`src/rtl/lsu_port.sv`:
```
// Load/store unit port: one access in flight, IDLE -> ACCESS -> RESP handshake to a simple memory.
// Optional macro LSU_ALIGN_CHECK_EN faults misaligned W/D accesses.
module lsu_port #(
    parameter int unsigned N = 64
) (
    input  logic         clk,
    input  logic         reset,
    input  logic         req_valid,
    output logic         req_ready,
    input  logic         req_store,
    input  logic [1:0]   req_size,
    input  logic         req_unsigned,
    input  logic [N-1:0] req_addr,
    input  logic [N-1:0] req_wdata,
    output logic         resp_valid,
    input  logic         resp_ready,
    output logic [N-1:0] resp_rdata,
    output logic         resp_err,
    output logic         readtype,
    output logic [1:0]   memwrite,
    output logic [N-1:0] dataadr,
    output logic [N-1:0] writedata,
    input  logic [N-1:0] readdata
);

    typedef enum logic [1:0] {StIdle, StAccess, StResp} state_e;

    localparam logic [1:0] SizeW = 2'd1;
    localparam logic [1:0] SizeB = 2'd2;

    state_e       r_state;
    state_e       w_state_next;
    logic         r_store;
    logic [1:0]   r_size;
    logic         r_unsigned;
    logic [N-1:0] r_addr;
    logic [N-1:0] r_wdata;
    logic [N-1:0] r_rdata;
    logic         r_err;

    logic         w_fault;
    logic [N-1:0] w_shifted;
    logic [7:0]   w_byte;
    logic [31:0]  w_word;
    logic [N-1:0] w_load;

`ifdef LSU_ALIGN_CHECK_EN
    assign w_fault = (req_size == 2'd0)
                  || ((req_size == SizeW) && (req_addr[1:0] != 2'b00))
                  || ((req_size == 2'd3) && (req_addr[2:0] != 3'b000));
`else
    assign w_fault = (req_size == 2'd0);
`endif

    always_comb begin
        w_state_next = r_state;
        req_ready    = 1'b0;
        resp_valid   = 1'b0;
        memwrite     = 2'd0;
        readtype     = 1'b0;
        unique case (r_state)
            StIdle: begin
                req_ready = 1'b1;
                if (req_valid) begin
                    w_state_next = w_fault ? StResp : StAccess;
                end
            end
            StAccess: begin
                w_state_next = StResp;
                memwrite     = r_store ? r_size : 2'd0;
                readtype     = !r_store && (r_size != SizeW);
            end
            StResp: begin
                resp_valid = 1'b1;
                if (resp_ready) begin
                    w_state_next = StIdle;
                end
            end
            default: w_state_next = StIdle;
        endcase
    end

    // Big-endian byte lane: offset 0 lives in the most significant byte of the dword.
    always_comb begin
        w_shifted = readdata >> {3'd7 - r_addr[2:0], 3'b000};
        w_byte    = w_shifted[7:0];
        w_word    = readdata[31:0];
        w_load    = readdata;
        if (r_size == SizeB) begin
            w_load = {{(N-8){~r_unsigned & w_byte[7]}}, w_byte};
        end else if (r_size == SizeW) begin
            w_load = {{(N-32){~r_unsigned & w_word[31]}}, w_word};
        end
    end

    always_ff @(posedge clk or posedge reset) begin
        if (reset) begin
            r_state    <= StIdle;
            r_store    <= 1'b0;
            r_size     <= 2'd0;
            r_unsigned <= 1'b0;
            r_addr     <= '0;
            r_wdata    <= '0;
            r_rdata    <= '0;
            r_err      <= 1'b0;
        end else begin
            r_state <= w_state_next;
            if (r_state == StIdle && req_valid) begin
                r_store    <= req_store;
                r_size     <= req_size;
                r_unsigned <= req_unsigned;
                r_addr     <= req_addr;
                r_wdata    <= req_wdata;
                if (w_fault) begin
                    r_err   <= 1'b1;
                    r_rdata <= '0;
                end
            end
            if (r_state == StAccess) begin
                r_err   <= 1'b0;
                r_rdata <= r_store ? '0 : w_load;
            end
        end
    end

    assign resp_rdata = r_rdata;
    assign resp_err   = r_err;
    assign dataadr    = r_addr;
    assign writedata  = r_wdata;

endmodule

```
`config.mk`:
```
export PLATFORM = ihp-sg13g2
export DESIGN_NAME = lsu_port
export DESIGN_NICKNAME = d
export VERILOG_FILES = /design/src/rtl/lsu_port.sv
export SDC_FILE = /design/constraint.sdc
export NUM_CORES = 1
export LEC_CHECK = 0
export ABC_AREA = 1
export ABC_CLOCK_PERIOD_IN_PS = 4510
export BUFFER_PORTS_ARGS = -buffer_cell sg13g2_buf_2
export CAP_MARGIN = 40
export CELL_PAD_IN_SITES_DETAIL_PLACEMENT = 1
export CELL_PAD_IN_SITES_GLOBAL_PLACEMENT = 2
export CORE_MARGIN = 22
export CORE_UTILIZATION = 29
export DETAILED_ROUTE_END_ITERATION = 7
export PLACE_DENSITY_LB_ADDON = 0.1
export SLEW_MARGIN = 20
export SYNTH_ARGS = -nofsm -noshare
export SYNTH_HDL_FRONTEND = slang
export SYNTH_SLANG_ARGS = --single-unit
```
`constraint.sdc`:
```
create_clock -name clk -period 4.51 [get_ports clk]
set_clock_uncertainty 0.2 [all_clocks]
set_input_delay 0.451 -clock clk [delete_from_list [all_inputs] [get_ports clk]]
set_output_delay 0.451 -clock clk [all_outputs]
set_load 0.1 [all_outputs]
```
==> flow_summary.ini <==
[run_status]
outcome = finished with violations
violations = fanout limit

[final_layout]
fin_nets = 1622
fin_util_pct = 38.8
n_antenna_cell = 0
layout-drive-gt1-share_pct = 37.5
fillers = 4024
stdcell_count = 1427
syn_to_final_growth_pct = 31.4

[logic_synthesis]
synthTopCellsByArea = dfrbpq_1 (57%), mux2_1 (13%), nand2_1 (11%)
synth_seq_cells = 199
netlist_instances = 917
synth.top_cells.by_count = nand2_1 (249), dfrbpq_1 (199), mux2_1 (125), nand2_2 (80), o21ai_1 (63)
yosysMostFrequentCell = nand2_1
synth_area_um2 = 17100
synthDistinctLibCells = 22
netlist.area_leader.share_pct = 57.1
avgSynthCellArea_um2 = 18.6
synthesis.nets = 1117
ys_seq_area_share_pct = 57.1
synth_ff_type = dfrbpq_1
ys_warn_count = 1
synth_top_area_cell = dfrbpq_1

[placed_design]
globalplace.congestion = 0.611
dp_slack_ps = 2180
place.detailed.hpwl_um = 45100
dp.cells = 1364
portBuffers = 397

[route]
routed_via_density = 5.47
wirelength_um = 53800
top_layer = Metal4
drt_iter0_markers = 269
drtPass1Iterations = 4
dr_wl_metal3_um = 26200
dr_wl_metal4_um = 187
drtAntennaViolNets = 0
wl_per_cell_um = 37.7
drc_errors = 0
wl_metal2_um = 27400
vias = 7802

[job]
drv_cap = 0

[critical_path]
path_max_fanout = 8
required_ps = 4570
startpoint_type = register
critPathBufInv = 5
crit_family = simple AND/OR/NAND/NOR gates
critPathArrivalTime_ps = 2290
path_class = reg -> reg
crit_top_cell = buf_1
worst_path_largest_cell_delay_ps = 400
slowest_stage = nand3_1
crit_chain = inv_2 -> buf_1 -> nand2_1 -> nand3_1 -> nor2b_1 -> nor2b_2 -> nand3_1 -> buf_1 -> buf_1 -> buf_1 -> nand2_2 -> nand2_2 -> nand2_1
crit_path_end_kind = register

[clocking]
ctsHtreeMaxLevel = 5
clock_path_buffers = 3
cts_setup_buffers = 0
ctsRootBufferMaster = buf_8
clk_latency_ps = 370
cts_buffers = 49
cts_tree = built
clock-sinks = 199
cts_resized = 0
path_clk_slew_ps = 40

[floorplan]
die_x_um = 287
fp.dieH_um = 287
tap_cells = 0
coreArea_um2 = 57700
pin_count = 398
initial_core_util_pct = 29.6
placementRows = 63
die_area_um2 = 82100

[worst_hold_path]
hp-class = in -> reg

[global_routing]
grt.total_usage_pct = 8.38
antenna_found_initial = 0
grt_pass1_wl_um = 73800
first_global_vias = 9052
grt_max_degree = 17
grt_overflow = 0

[timing]
fmax_mhz = 447
fin_ws_ps = 2270
tightest_slew_ps = 483
final.setup.tns_ps = 0
min_period_ps = 2240
rsz0062_at_grt = false
slew_violations = 0
setup_viol = 0
finalHoldViolCount = 0
drv_fanout = 1
max_slew_margin_pct = 80.7
finalCritPeriodShare_pct = 49.6

[power]
p_per_area_nw_per_um2 = 439
p_leak_nw = 2240
p_total_mw = 9.85
ir_drop_v = 0.00294
path summary, 6_finish.rpt:
check	from	end	depth (start not counted)	slack, ps
min in group asynchronous	reset	writedata[63]$_DFFE_PP0P_	2	210
worst min register to register	resp_rdata[32]$_DFFE_PP0P_	resp_rdata[32]$_DFFE_PP0P_	2	90
worst max-delay path	dataadr[2]$_DFFE_PP0P_	resp_rdata[41]$_DFFE_PP0P_	13	2270
worst min-delay path	req_wdata[27]	writedata[27]$_DFFE_PP0P_	2	60
worst max register to register	dataadr[2]$_DFFE_PP0P_	resp_rdata[41]$_DFFE_PP0P_	13	2270
max in group asynchronous	reset	dataadr[22]$_DFFE_PP0P_	6	2880
cell type report:
type                       instances  area (um2)  area share (%)
timing repair buffer             515        4520            20.2
clock buffer                      49        1500            6.71
clock inverter                     7        38.1           0.170
inverter                          53         307            1.37
multi-input combinational        604        6290            28.1
sequential                       199        9750            43.5
through the flow:
step / area [um2] / hold slack (ps)
floorplan: 17100 / 83.2
global placement: 20800 / 83.1
detailed placement: 20800 / 85.0
CTS: 22300 / 9.82
global route: 22400 / 0.478
finish: 22400 / 60.5
worst register-to-register path, delay by kind of cell (launching register included):
kind	cells	stage delay (ps)
AND/OR/NAND/NOR	8	830
buffers and inverters	5	810
flip-flops	1	280
registers in the layout (all words and copies together), names as in the netlist:
signal,cells
r_state,2
resp_rdata,64
r_size,2
r_unsigned,1
writedata,64
dataadr,64
resp_err,1
r_store,1
layer usage:
metal / global-route usage [%] / vias to the layer above
Metal5: 0 / -
Metal4: 0.0797 / 0
Metal3: 14.8 / 26
Metal2: 19.0 / 3638
Metal1: - / 4138
logic make-up (layout without fill, tap and decap cells):
kind of cell | after synthesis | count (layout) | synth area share, %
DFF | 199 | 199 | 57.1
and+or+nand+nor | 379 | 379 | 18.3
muxes | 125 | 125 | 13.3
buffers and inverters | 114 | 624 | 5.98
AOI/OAI and AO/OA | 100 | 100 | 5.34
where the power goes:
group / internal (mW) / switching, mW / total (mW)
logic: 1.01 / 3.54 / 4.55
clock network: 1.06 / 0.579 / 1.64
registers: 3.40 / 0.254 / 3.65
total: 5.47 / 4.37 / 9.85
timing repair:
item | in CTS | in global routing
hold buffers | 0 | 7
hold endpoints to repair | 0 | 7
setup endpoints to repair | 0 | 0
layout by cell type (no fill, tap or decap), drive strengths merged:
| cell | instances |
|---|---|
| nand2b | 1 |
| nor2b | 5 |
| nor2 | 15 |
| nand3 | 26 |
| nand2 | 329 |
| a21oi | 36 |
| o21ai | 63 |
| nor3 | 3 |
| dfrbpq | 199 |
| a21o | 1 |
| inv | 60 |
| dlygate4sd3 | 7 |
| mux2 | 125 |
| buf | 557 |
Power figures use the tool's default switching activity.
